--- src/rtl/mips_pkg.sv ---
// Shared MIPS definitions: word width, default reset vector, primary opcodes, fetch-queue entry.
package mips_pkg;
  localparam int WORD_W = 32;
  localparam logic [WORD_W-1:0] DEFAULT_RESET_PC = 32'h0000_0000;

  localparam logic [5:0] OP_RTYPE = 6'h00;
  localparam logic [5:0] OP_J     = 6'h02;
  localparam logic [5:0] OP_BEQ   = 6'h04;
  localparam logic [5:0] OP_ADDI  = 6'h08;
  localparam logic [5:0] OP_LW    = 6'h23;
  localparam logic [5:0] OP_SW    = 6'h2B;

  typedef struct packed {
    logic [WORD_W-1:0] instr;
    logic [WORD_W-1:0] pcplus4;
  } fetch_entry_t;
endpackage

--- src/rtl/fetch_queue.sv ---
// In-order DEPTH-entry instruction queue; head read is zero-latency, push visible next cycle.
// No internal backpressure: the owner must never push while full without a simultaneous pop.
module fetch_queue import mips_pkg::*; #(
  parameter int DEPTH = 2,
  parameter int CW    = $clog2(DEPTH + 1)
) (
  input  logic          clk,
  input  logic          reset_n,
  input  logic          flush,
  input  logic          push,
  input  fetch_entry_t  push_entry,
  input  logic          pop,
  output logic [CW-1:0] occ,
  output fetch_entry_t  head
);
  localparam int PW = $clog2(DEPTH);
  localparam logic [PW-1:0] LAST = PW'(DEPTH - 1);
  localparam logic [CW-1:0] FULL = CW'(DEPTH);

  fetch_entry_t  mem [DEPTH];
  logic [PW-1:0] rd_ptr, wr_ptr;
  logic          do_push, do_pop;

  function automatic logic [PW-1:0] bump(input logic [PW-1:0] p);
    return (p == LAST) ? '0 : p + PW'(1);
  endfunction

  assign do_push = push && !flush;
  assign do_pop  = pop && !flush && (occ != '0);
  assign head    = mem[rd_ptr];

  always_ff @(posedge clk or negedge reset_n) begin
    if (!reset_n) begin
      rd_ptr <= '0;
      wr_ptr <= '0;
      occ    <= '0;
    end else if (flush) begin
      rd_ptr <= '0;
      wr_ptr <= '0;
      occ    <= '0;
    end else begin
      if (do_push) wr_ptr <= bump(wr_ptr);
      if (do_pop)  rd_ptr <= bump(rd_ptr);
      if (do_push && !do_pop)      occ <= occ + CW'(1);
      else if (do_pop && !do_push) occ <= occ - CW'(1);
    end
  end

  // Storage needs no reset: occupancy alone decides what is live.
  always_ff @(posedge clk) begin
    if (do_push) mem[wr_ptr] <= push_entry;
  end

  a_no_overflow: assert property (@(posedge clk) disable iff (!reset_n)
    do_push |-> (occ != FULL || do_pop));
endmodule

--- src/rtl/instr_fetch_stage.sv ---
// MIPS fetch: owns PC, issues imem reads, queues words for decode. Grant N + rvalid N+k -> if_valid N+k+1.
// Requests stop once queued + outstanding reads reach DEPTH; id_ready low holds the head entry.
module instr_fetch_stage import mips_pkg::*; #(
  parameter logic [31:0] RESET_PC = DEFAULT_RESET_PC,
  parameter int          DEPTH    = 2
) (
  input  logic        clk,
  input  logic        reset_n,
  output logic        imem_req,
  output logic [31:0] imem_addr,
  input  logic        imem_gnt,
  input  logic        imem_rvalid,
  input  logic [31:0] imem_rdata,
  input  logic        redirect,
  input  logic [31:0] redirect_pc,
  output logic        if_valid,
  input  logic        id_ready,
  output logic [31:0] if_instr,
  output logic [31:0] if_pcplus4,
  output logic [5:0]  if_op
);
  localparam int CW = $clog2(DEPTH + 1);
  localparam logic [CW:0] LIMIT = (CW + 1)'(DEPTH);

  logic [31:0]   pc, resp_pc, target;
  logic [CW-1:0] occ, outstanding, drop_cnt, out_after;
  logic          grant, keep, pop;
  fetch_entry_t  push_entry, head;

  assign target    = redirect_pc & 32'hFFFF_FFFC;
  // Dropped responses still hold a credit, so the queue always has room for every return.
  assign imem_req  = reset_n && !redirect && (({1'b0, occ} + {1'b0, outstanding}) < LIMIT);
  assign imem_addr = pc & 32'hFFFF_FFFC;
  assign grant     = imem_req && imem_gnt;
  assign keep      = imem_rvalid && !redirect && (drop_cnt == '0);
  assign out_after = outstanding + CW'(grant) - CW'(imem_rvalid);

  assign if_valid   = (occ != '0) && !redirect;
  assign pop        = if_valid && id_ready;
  assign if_instr   = head.instr;
  assign if_pcplus4 = head.pcplus4;
  assign if_op      = head.instr[31:26];

  assign push_entry.instr   = imem_rdata;
  assign push_entry.pcplus4 = resp_pc + 32'd4;

  always_ff @(posedge clk or negedge reset_n) begin
    if (!reset_n) begin
      pc          <= RESET_PC;
      resp_pc     <= RESET_PC;
      outstanding <= '0;
      drop_cnt    <= '0;
    end else if (redirect) begin
      pc          <= target;
      resp_pc     <= target;
      outstanding <= out_after;
      drop_cnt    <= out_after;
    end else begin
      if (grant) pc <= pc + 32'd4;
      outstanding <= out_after;
      if (imem_rvalid && drop_cnt != '0) drop_cnt <= drop_cnt - CW'(1);
      if (keep) resp_pc <= resp_pc + 32'd4;
    end
  end

  fetch_queue #(.DEPTH(DEPTH), .CW(CW)) u_queue (
    .clk        (clk),
    .reset_n    (reset_n),
    .flush      (redirect),
    .push       (keep),
    .push_entry (push_entry),
    .pop        (pop),
    .occ        (occ),
    .head       (head)
  );

  a_rvalid_credit: assert property (@(posedge clk) disable iff (!reset_n)
    imem_rvalid |-> (outstanding != '0));
  a_addr_hold: assert property (@(posedge clk) disable iff (!reset_n)
    (imem_req && !imem_gnt) |=> $stable(imem_addr));
endmodule
--- config.mk ---
export PLATFORM = ihp-sg13g2
export DESIGN_NAME = instr_fetch_stage
export DESIGN_NICKNAME = d
export VERILOG_FILES = /design/src/rtl/mips_pkg.sv /design/src/rtl/fetch_queue.sv /design/src/rtl/instr_fetch_stage.sv
export SDC_FILE = /design/constraint.sdc
export NUM_CORES = 1
export LEC_CHECK = 0
export ABC_CLOCK_PERIOD_IN_PS = 1500
export BUFFER_PORTS_ARGS = -buffer_cell sg13g2_buf_1
export CORE_ASPECT_RATIO = 0.75
export CORE_UTILIZATION = 55
export CTS_CLUSTER_DIAMETER = 60
export CTS_CLUSTER_SIZE = 8
export DETAILED_ROUTE_END_ITERATION = 16
export GPL_ROUTABILITY_DRIVEN = 0
export HOLD_SLACK_MARGIN = 0.15
export PLACE_DENSITY = 0.8
export SLEW_MARGIN = 25
export SYNTH_ARGS = -nofsm -noshare
export SYNTH_HDL_FRONTEND = slang
export SYNTH_SLANG_ARGS = --single-unit
--- constraint.sdc ---
create_clock -name clk -period 1.5 [get_ports clk]
set_input_delay 0.075 -clock clk [delete_from_list [all_inputs] [get_ports clk]]
set_output_delay 0.075 -clock clk [all_outputs]
set_load 0.1 [all_outputs]
--- ihp-sg13g2_excerpts/config.mk ---
# Excerpt of ihp-sg13g2/config.mk
# A value set with ?= is a default, which the design's own settings replace.
export DONT_USE_CELLS += \
sg13g2_lgcp_1 \
sg13g2_sighold \
sg13g2_slgcp_1 \
sg13g2_dfrbp_2
export IO_PLACER_V ?= Metal2
export IO_PLACER_H ?= Metal3
export CORE_MARGIN ?= 17.5
export PLACE_DENSITY ?= 0.65
export MIN_ROUTING_LAYER    ?= Metal2
export MAX_ROUTING_LAYER    ?= Metal5
--- ihp-sg13g2_excerpts/tech.lef ---
# Excerpt of ihp-sg13g2/lef/sg13g2_tech.lef
LAYER Metal2
  TYPE ROUTING ;
  DIRECTION VERTICAL ;
  PITCH 0.48 ;
  WIDTH 0.20 ;
END Metal2
LAYER Metal3
  TYPE ROUTING ;
  DIRECTION HORIZONTAL ;
  PITCH 0.42 ;
  WIDTH 0.20 ;
END Metal3
LAYER Metal4
  TYPE ROUTING ;
  DIRECTION VERTICAL ;
  PITCH 0.48 ;
  WIDTH 0.20 ;
END Metal4
LAYER Metal5
  TYPE ROUTING ;
  DIRECTION HORIZONTAL ;
  PITCH 0.42 ;
  WIDTH 0.20 ;
END Metal5
# Excerpt of ihp-sg13g2/lef/sg13g2_stdcell.lef
SITE CoreSite
  CLASS CORE ;
  SIZE 0.48 BY 3.78 ;
END CoreSite
--- ihp-sg13g2_excerpts/setRC.tcl ---
# Excerpt of ihp-sg13g2/setRC.tcl
# Resistance in kohm and capacitance in pF, per um of wire. Final timing uses extracted values instead.
set_layer_rc -layer Metal2 -resistance 2.53519E-03 -capacitance 1.69121E-04
set_layer_rc -layer Metal3 -resistance 1.54329E-03 -capacitance 1.82832E-04
set_layer_rc -layer Metal4 -resistance 6.31424E-04 -capacitance 1.66454E-04
set_layer_rc -layer Metal5 -resistance 6.84051E-04 -capacitance 8.57431E-05
set_wire_rc -signal -resistance 2.07259E-03 -capacitance 1.73072E-04
set_wire_rc -clock -resistance 2.48603E-03 -capacitance 1.44812E-04
--- ihp-sg13g2_excerpts/cells.lib ---
/* An excerpt, not the whole library; the values are those that the flow read. It holds, for a
   selection of cell families, the type with the most instances after synthesis (run 1). It also
   covers part of the worst setup path after synthesis (run 1). Delay tables are given for some arcs
   of that path, cut to the rows and columns near its slews and loads. Further tables are examples,
   with their first few index points only. Other cells, attributes and tables are omitted. */
/* ihp-sg13g2/lib/sg13g2_stdcell_typ_1p20V_25C.lib */
library (sg13g2_stdcell_typ_1p20V_25C) {
  delay_model : table_lookup;
  capacitive_load_unit (1,pf);
  leakage_power_unit : "1pW";
  time_unit : "1ns";
  voltage_unit : "1V";
  input_threshold_pct_fall : 50;
  input_threshold_pct_rise : 50;
  nom_temperature : 25;
  nom_voltage : 1.2;
  output_threshold_pct_fall : 50;
  output_threshold_pct_rise : 50;
  slew_lower_threshold_pct_fall : 20;
  slew_lower_threshold_pct_rise : 20;
  slew_upper_threshold_pct_fall : 80;
  slew_upper_threshold_pct_rise : 80;
  operating_conditions (sg13g2_stdcell_typ_1p20V_25C) {
    process : 1;
    temperature : 25;
    voltage : 1.2;
  }
  lu_table_template (TIMING_DELAY_7x7ds1) {
    variable_1 : input_net_transition;
    variable_2 : total_output_net_capacitance;
  }
  power_lut_template (passive_POWER_7x1ds1) {
    variable_1 : input_transition_time;
  }
  cell (sg13g2_a21oi_1) {
    area : 9.072;
    cell_leakage_power : 114.477;
    pin (Y) {
      direction : "output";
      function : "!((A1*A2)+B1)";
    }
    pin (A1) {
      direction : "input";
      capacitance : 0.00301392;
    }
    pin (A2) {
      direction : "input";
      capacitance : 0.00304949;
    }
    pin (B1) {
      direction : "input";
      capacitance : 0.00287829;
    }
  }
  cell (sg13g2_and4_1) {
    area : 14.5152;
    pin (X) {
      direction : "output";
      function : "(A*B*C*D)";
      timing () {
        related_pin : "A";
        timing_sense : positive_unate;
        timing_type : combinational;
        cell_rise (TIMING_DELAY_7x7ds1) {
          index_1 ("0.0186, 0.0966");
          index_2 ("0.001, 0.0234");
          values ( \
            "0.113783, 0.19665", \
            "0.14386, 0.227413" \
          );
        }
      }
    }
    pin (A) {
      direction : "input";
      capacitance : 0.00236977;
    }
    pin (B) {
      direction : "input";
      capacitance : 0.00249579;
    }
    pin (C) {
      direction : "input";
      capacitance : 0.00249119;
    }
    pin (D) {
      direction : "input";
      capacitance : 0.00249915;
    }
  }
  cell (sg13g2_buf_1) {
    area : 7.2576;
    cell_leakage_power : 110.317;
    pin (X) {
      direction : "output";
      function : "A";
    }
    pin (A) {
      direction : "input";
      capacitance : 0.00226339;
    }
  }
  cell (sg13g2_buf_2) {
    area : 9.072;
    pin (X) {
      direction : "output";
      function : "A";
      timing () {
        related_pin : "A";
        timing_sense : positive_unate;
        timing_type : combinational;
        cell_rise (TIMING_DELAY_7x7ds1) {
          index_1 ("0.0186, 0.0966");
          index_2 ("0.001, 0.0468, 0.078");
          values ( \
            "0.0560683, 0.126202, 0.169967", \
            "0.0935084, 0.164723, 0.20844" \
          );
        }
      }
    }
    pin (A) {
      direction : "input";
      capacitance : 0.00261926;
    }
  }
  cell (sg13g2_dfrbpq_1) {
    area : 48.9888;
    cell_leakage_power : 510.516;
    pin (Q) {
      direction : "output";
      function : "IQ";
      timing () {
        related_pin : "CLK";
        timing_sense : non_unate;
        timing_type : rising_edge;
        cell_rise (TIMING_DELAY_7x7ds1) {
          index_1 ("0.0186, 0.0966, 0.174");
          index_2 ("0.0648, 0.108, 0.18, 0.3");
          values ( \
            "0.336742, 0.456284, 0.655461, 0.98727", \
            "0.374646, 0.494267, 0.693571, 1.02603", \
            "0.400172, 0.519756, 0.718981, 1.05283" \
          );
        }
      }
    }
    pin (CLK) {
      direction : "input";
      capacitance : 0.00276968;
      internal_power () {
        rise_power (passive_POWER_7x1ds1) {
          index_1 ("0.0186, 0.0966, 0.174");
          values ( \
            "0.0110468, 0.0106605, 0.0106869" \
          );
        }
      }
    }
    pin (D) {
      direction : "input";
      capacitance : 0.00141962;
    }
    pin (RESET_B) {
      direction : "input";
      capacitance : 0.00508666;
    }
    ff (IQ,IQN) {
      clear : "RESET_B'";
      clocked_on : "CLK";
      next_state : "D";
    }
  }
  cell (sg13g2_mux2_1) {
    area : 18.144;
    cell_leakage_power : 246.339;
    pin (X) {
      direction : "output";
      function : "(!S*A0)+(S*A1)";
    }
    pin (A0) {
      direction : "input";
      capacitance : 0.00278055;
    }
    pin (A1) {
      direction : "input";
      capacitance : 0.00288461;
    }
    pin (S) {
      direction : "input";
      capacitance : 0.00505031;
    }
  }
  cell (sg13g2_nor2_1) {
    area : 7.2576;
    cell_leakage_power : 82.9235;
    pin (Y) {
      direction : "output";
      function : "!(A+B)";
      timing () {
        related_pin : "B";
        timing_sense : negative_unate;
        timing_type : combinational;
        cell_rise (TIMING_DELAY_7x7ds1) {
          index_1 ("0.0186, 0.0966, 0.174");
          index_2 ("0.001, 0.0234");
          values ( \
            "0.0354437, 0.167884", \
            "0.0583183, 0.203188", \
            "0.0706742, 0.236449" \
          );
        }
      }
    }
    pin (A) {
      direction : "input";
      capacitance : 0.00304068;
    }
    pin (B) {
      direction : "input";
      capacitance : 0.00291906;
    }
  }
}
# Use of the excerpt's cells after synthesis (run 1)
[synth_cells_by_type]
columns = ["lib_cell", "n", "area_um2"]
rows = [
  ["dfrbpq_1", 192, 9405.8],
  ["mux2_1", 153, 2776.0],
  ["nor2_1", 81, 587.9],
  ["a21oi_1", 65, 589.7],
  ["buf_1", 54, 391.9],
  ["buf_2", 19, 172.4],
  ["and4_1", 6, 87.1],
  ["other types (27)", 336, 3677.6],
  ["total", 906, 17688.4],
]

# Worst setup path after synthesis (run 1), arc by arc
# OpenSTA, ideal clock, no wires.
[synth_path_start]
path_type = "reg2reg"
launch_clock_arrival_ns = 0.0000
[synth_arcs]
columns = ["lib_cell", "arc", "edges", "input_transition_ns", "fanout", "load_cap_pF", "arc_delay_ns"]
rows = [
  ["dfrbpq_1", "CLK -> Q", "rise -> rise", 0.0000, 6, 0.1147, 0.4656],
  ["and3_1", "B -> X", "rise -> rise", 0.4690, 1, 0.0027, 0.2144],
  ["buf_2", "A -> X", "rise -> rise", 0.0444, 6, 0.0172, 0.0934],
  ["and4_1", "A -> X", "rise -> rise", 0.0473, 1, 0.0023, 0.1297],
  ["buf_1", "A -> X", "rise -> rise", 0.0364, 5, 0.0143, 0.0964],
  ["buf_2", "A -> X", "rise -> rise", 0.0681, 10, 0.0307, 0.1258],
  ["nand3_1", "B -> Y", "rise -> fall", 0.0738, 2, 0.0060, 0.1032],
  ["nor2_1", "B -> Y", "fall -> rise", 0.0876, 1, 0.0051, 0.0819],
  ["mux2_1", "S -> X", "rise -> fall", 0.0727, 1, 0.0014, 0.1630],
]
[synth_capture]
arrival_ns = 1.4736
required_ns = 1.3778
slack_ns = -0.0958

==> results_dict.tcl, run 1 <==
set metrics [dict create \
    post-route-util_pct 73.9 \
    maxSlewViolCount 0 \
    end_kind "output port" \
    final_cell_mix "buf_1 (200), dfrbpq_1 (174), mux2_1 (153)" \
    synth_top_cell_area_share_pct 53.2 \
    clk_pin_slew_ns 0.03 \
    drt_iter0_markers 346 \
    finClkSkew_ns 0.0184 \
    outcome "finished with violations" \
    drive_above_1_share_pct 11.6 \
    use_metal2_pct 24.5 \
    rsz0062_at_grt "false" \
    syn_area_per_cell_sq_um 19.5 \
    dp.cells 1223 \
    worstSkewPairLatency_ns 0.38 \
    syn_area_sq_um 17700 \
    drcViolationCount 0 \
    grt_pass1_wl_um 55100 \
    die_y_um 190 \
    io_pins 174 \
    r2r-end "u_queue.mem[0][26]" \
    grt_max_degree 17 \
    critPathCapture "if_op[5]" \
    swShare_pct 33.6 \
    clockPowerShare_pct 20.8 \
    hold_path_class "input pin to flop" \
    synth_seq_area_share_pct 53.2 \
    syn_to_final_growth_pct 30.4 \
    pwr-share-seq_pct 44.3 \
    power.leakage_nw 707 \
    dr_total_vias 7624 \
    synth_cell_types 34 \
    required_ns 1.42 \
    cts_tree "built" \
    metal4_usage_pct 0.123 \
    io_buffers 167 \
    worstReg2RegStart "resp_pc[12]" \
    wl_per_cell_um 26.0 \
    antenna_left 0 \
    grt_pass1_vias 8218 \
    setup_viol 0 \
    powerDensity_nw_per_um2 991 \
    wl_um 35000 \
    max_cap_violations 0 \
    diodes 0 \
    drv_fanout 1 \
    fin_crit_sh_pct 95.8 \
    startpoint "u_queue.rd_ptr" \
    mostFrequentLayoutCell "buf_1" \
    min_period_ns 1.44 \
    worstPathArrival_ns 1.36 \
    worst_slew_pin_slew_ns 0.447 \
    cts-root-buf "buf_8" \
    synth_top_area_cell "dfrbpq_1" \
    synth_cells 906 \
    first_pass_iters 5 \
    clock_path_buffers 3 \
    cts_inserted_buffers 49 \
    grt.total_usage_pct 10.2 \
    finalNetCount 1417 \
    num_rows 40 \
    power.internal_mw 15.2 \
    worstSetupPathType "flop to output port" \
    post_drt_via_cell_ratio 5.66 \
    cts.sinks 192 \
    critPathMaxFanout 6 \
    ys_top_cells_by_area "dfrbpq_1 (53%), mux2_1 (16%), a21oi_1 (3.3%), nor2_1 (3.3%), xor2_1 (3.3%)" \
    grt_overflow 0 \
    violations "max-fanout violations" \
    slew-limit-headroom_pct 82.2 \
    n_tap_cell 0 \
    die_area_sq_um 46100 \
    finalNonFillerCells 1348 \
    yosysWarnings 1 \
    top_usage_layer "Metal2" \
    metal3_usage_pct 16.8 \
    start_kind "flop" \
    core-area_sq_um 31200 \
    p_sw_mw 7.67 \
    antenna_found_initial 0 \
    wl_metal3_um 16200 \
    synthFlopType "dfrbpq_1" \
    ff2ff_setup_slack_ns 0.10 \
    drt-metal2-wl_um 18200 \
    start_util_pct 56.7 \
    combPwrFrac_pct 34.9 \
    die_w_um 242 \
    hpwl_um 25700 \
    ir_drop_uv 21200 \
    ys_seq_elements 192 \
    wl_metal4_um 553 \
    worstRegToRegCells 8 \
    cts_htree_levels 5 \
    hold_viol_final 0 \
    max_clock_freq_ghz 0.696 \
]
-- worst min-delay path by stage --
stage | from | end | slack [ns] | cells after the start
floorplan | reset_n | drop_cnt[0] | 0.17 | 0
global placement | redirect_pc[9] | resp_pc[9] | 0.27 | 3
detailed placement | redirect_pc[29] | resp_pc[29] | 0.27 | 3
CTS | imem_rdata[3] | u_queue.mem[0][35] | 0.22 | 3
global route | imem_rdata[29] | u_queue.mem[1][61] | 0.20 | 3
finish | redirect_pc[25] | resp_pc[25] | 0.26 | 4
-- synthesized netlist by cell type, types with 2 or more instances --
cell type    n
dfrbpq_1   192
mux2_1     153
nor2_1      81
a21oi_1     65
buf_1       54
nand2_1     52
nand3_1     43
xor2_1      40
o21ai_1     39
xnor2_1     33
nand4_1     31
buf_2       19
and2_1      14
nand2b_1    13
inv_1       12
and3_1       7
buf_8        7
nor2b_1      7
nor3_1       7
and4_1       6
nand3b_1     6
a21o_1       4
a22oi_1      4
buf_4        3
or3_1        3
buf_16       2
nor4_2       2
-- state kept, by name, summed over array words and instances, names as in the netlist --
register,cells
u_queue.rd_ptr,1
resp_pc,30
u_queue.mem,124
outstanding,2
pc,30
drop_cnt,2
u_queue.wr_ptr,1
u_queue.occ,2
-- area by class of cell --
class,instances,area [sq um]
clock buffers,52,1530
inverters,12,65.3
multi-input cells,615,7350
fillers,1259,8150
flip-flops and latches,192,9440
repair buffers,349,3750
tie cells,128,929
-- cell families (layout without fill, tap and decap cells) --
logic type / Yosys count / count (layout) / share of synthesized area (%)
AND/OR/NAND/NOR: 276 / 276 / 13.9
multiplexers: 153 / 153 / 15.7
AO/OA/AOI/OAI: 113 / 113 / 5.95
other: 2 / 128 / 0.0821
flip-flops: 192 / 192 / 53.2
XOR/XNOR: 73 / 73 / 5.99
buffers and inverters: 97 / 413 / 5.25
-- power by group through the flow --
stage,clock network [mW],registers [mW],logic (mW)
after floorplan,0,10.2,5.74
after global placement,0,10.1,7.72
after detailed placement,0,10.1,7.80
after CTS,4.77,10.1,7.97
after global routing,5.01,10.3,8.37
final,4.76,10.1,7.97
-- stage by stage --
| step | hold WS, ns | cell area, sq um | total power [mW] | setup slack (ns) | TNS [ns] |
|---|---|---|---|---|---|
| floorplan | 0.172 | 18600 | 16.0 | -0.000137 | -0.000137 |
| global placement | 0.265 | 20300 | 17.8 | 0.113 | 0 |
| detailed placement | 0.268 | 20300 | 17.9 | -0.0319 | -0.0877 |
| CTS | 0.224 | 23000 | 22.8 | 0.0187 | 0 |
| global route | 0.202 | 23100 | 23.6 | 0.000000888 | 0 |
| finish | 0.263 | 23100 | 22.8 | 0.0625 | 0 |
-- layer usage --
| metal | vias up | part of all wire [%] |
|---|---|---|
| Metal3 | 130 | 46 |
| Metal1 | 4034 | - |
| Metal5 | - | 0.040 |
| Metal2 | 3457 | 52 |
| Metal4 | 3 | 1.6 |
-- timing repair --
action                                 CTS  global route
endpoints found under the hold margin  135             0
gates resized for setup                  3             8
setup buffers                            0             4
setup endpoints to repair               27            24
pin swaps                                0             5
gates cloned                             0             0
hold buffers                            69             0
-- critical path, cell delays in order (launching register included) --
cell	delay, ns
dfrbpq_2	0.23
buf_2	0.12
buf_1	0.13
mux2_1	0.15
buf_1	0.37
Power figures use the tool's default switching activity.
==> run 2: changes to the inputs <==
- CORE_ASPECT_RATIO: 0.75 -> 0.6
==> run 2 against run 1 <==
Effect of this change:
- the flow finishes with violations (max-fanout violations, negative setup slack)
- combinational power increased by 4.1%
- non-clock buffer count rose by 10
- wire length increased by 2.4%
- die area increased by 0.61%
- global-route usage fell by 0.099 points
- first-iteration DRC count grew 21%
- design area increased by 1.5%
- critical endpoint is now resp_pc[20]
- largest cell class unchanged
==> results_dict.tcl, run 2 (synthesis results as in run 1) <==
set metrics [dict create \
    outcome "finished with violations" \
    violations "max-fanout violations, negative setup slack" \
    hold_viol_final 0 \
    diodes 0 \
    clock_path_buffers 3 \
    grt_pass1_wl_um 55600 \
    worstReg2RegStart "resp_pc[11]" \
    grt_max_degree 17 \
    end_kind "flop" \
    maxSlewViolCount 0 \
    mostFrequentLayoutCell "buf_1" \
    first_pass_iters 5 \
    required_ns 1.74 \
    worst_slew_pin_slew_ns 0.461 \
    metal3_usage_pct 15.5 \
    final_cell_mix "buf_1 (199), dfrbpq_1 (172), mux2_1 (153)" \
    dr_total_vias 7625 \
    startpoint "resp_pc[11]" \
    finalPower_mw 23.2 \
    hpwl_um 26500 \
    num_rows 36 \
    post-route-util_pct 74.5 \
    core-area_sq_um 31400 \
    cts_htree_levels 5 \
    powerDensity_nw_per_um2 990 \
    finalNetCount 1427 \
    use_metal2_pct 25.7 \
    grt.total_usage_pct 10.1 \
    post_drt_via_cell_ratio 5.61 \
    worstRegToRegCells 8 \
    cts-root-buf "buf_8" \
    wl_per_cell_um 26.4 \
    worstSkewPairLatency_ns 0.37 \
    hold_path_class "input pin to async pin" \
    n_tap_cell 0 \
    antenna_left 0 \
    min_period_ns 1.51 \
    grt_pass1_vias 8046 \
    drcViolationCount 0 \
    metal4_usage_pct 0.224 \
    start_kind "flop" \
    die_w_um 267 \
    die_area_sq_um 46400 \
    max_clock_freq_ghz 0.663 \
    top_register "u_queue.mem" \
    cts_tree "built" \
    drv_fanout 1 \
    finClkSkew_ns 0.00689 \
    path_cells "nand4_1, buf_2, nor4_2, buf_8, buf_4, nand4_1, xor2_1, o21ai_1" \
    syn_to_final_growth_pct 32.3 \
    slowest_delay_ns 0.20 \
    worstPathArrival_ns 1.74 \
    top_usage_layer "Metal2" \
    cpMostUsedCell "nand4_1" \
    crit_path_top_delay_cell "dfrbpq_2" \
    drive_above_1_share_pct 12.9 \
    nFillCells 1293 \
    fin_crit_sh_pct 100 \
    largest_register_ffs 124 \
    antenna_found_initial 0 \
    setup_viol 1 \
    dp_slack_ns 0.0381 \
    io_buffers 167 \
    slew-limit-headroom_pct 81.6 \
    finalWorstSetupSlack_ns -0.00734 \
    clk_pin_slew_ns 0.03 \
    io_pins 174 \
    wl_um 35800 \
    worstSetupPathType "flop to flop" \
    max_cap_violations 0 \
    top_regs "u_queue.mem (124), pc (30), resp_pc (30)" \
    cts_inserted_buffers 49 \
    ir_drop_uv 13100 \
    drt_iter0_markers 419 \
    power.leakage_nw 699 \
    cts.sinks 192 \
    start_util_pct 56.3 \
    critPathMaxFanout 8 \
    grt_overflow 0 \
    die_y_um 174 \
]
-- run 2: what timing repair did --
action                                  4_1_cts  5_1_grt
gates cloned                                  0        0
pin swaps                                     2        7
gates resized for setup                      17       17
endpoints found under the hold margin       132        0
endpoints found under the setup margin       26      123
setup buffers                                 5        9
hold buffers                                 66        0
-- run 2: path summary, 6_finish.rpt --
path / end / slack [ns]
worst min-delay path: pc[28] / 0.14
min in group clk: outstanding[1] / 0.22
worst max-delay path: resp_pc[20] / -0.007
worst min register to register: u_queue.mem[0][12] / 0.30
worst max register to register: resp_pc[20] / -0.007
max in group asynchronous: resp_pc[14] / 0.57
-- run 2: cell type report --
class                   instances  area (sq um)  area share, %
flip-flops and latches        192          9440           40.4
multi-input cells             615          7370           31.5
repair buffers                359          4060           17.4
clock buffers                  52          1530           6.52
tie cells                     128           929           3.97
inverters                      12          65.3          0.279
-- run 2: stage by stage --
stage | instances | hold slack, ns | setup TNS, ns | area [sq um]
floorplan | 1032 | 0.172 | -0.000137 | 18600
global placement | 1225 | 0.262 | 0 | 20500
detailed placement | 1226 | 0.260 | 0 | 20500
CTS | 1349 | 0.161 | -0.00289 | 23300
global route | 1358 | 0.186 | -0.194 | 23400
finish | 1358 | 0.143 | -0.00734 | 23400
-- run 2: power by group --
part / switching [mW] / internal [mW] / total (mW)
Sequential: 0.702 / 9.42 / 10.1
Combinational: 5.41 / 2.89 / 8.30
Clock: 1.56 / 3.19 / 4.74
-- run 2: worst max-delay path, delay by kind of cell, from the launching register on --
kind                      cells  cell delay (ns)
and+or+nand+nor               3             0.52
buffers and inverters         3             0.39
DFF                           1             0.20
xor gates and xnor gates      1             0.16
AOI/OAI and AO/OA             1             0.10
-- run 2: routing by layer --
metal	vias to the layer above	routed length [um]
Metal5	-	0
Metal4	0	1060
Metal3	180	14900
Metal2	3401	19900
Metal1	4044	-
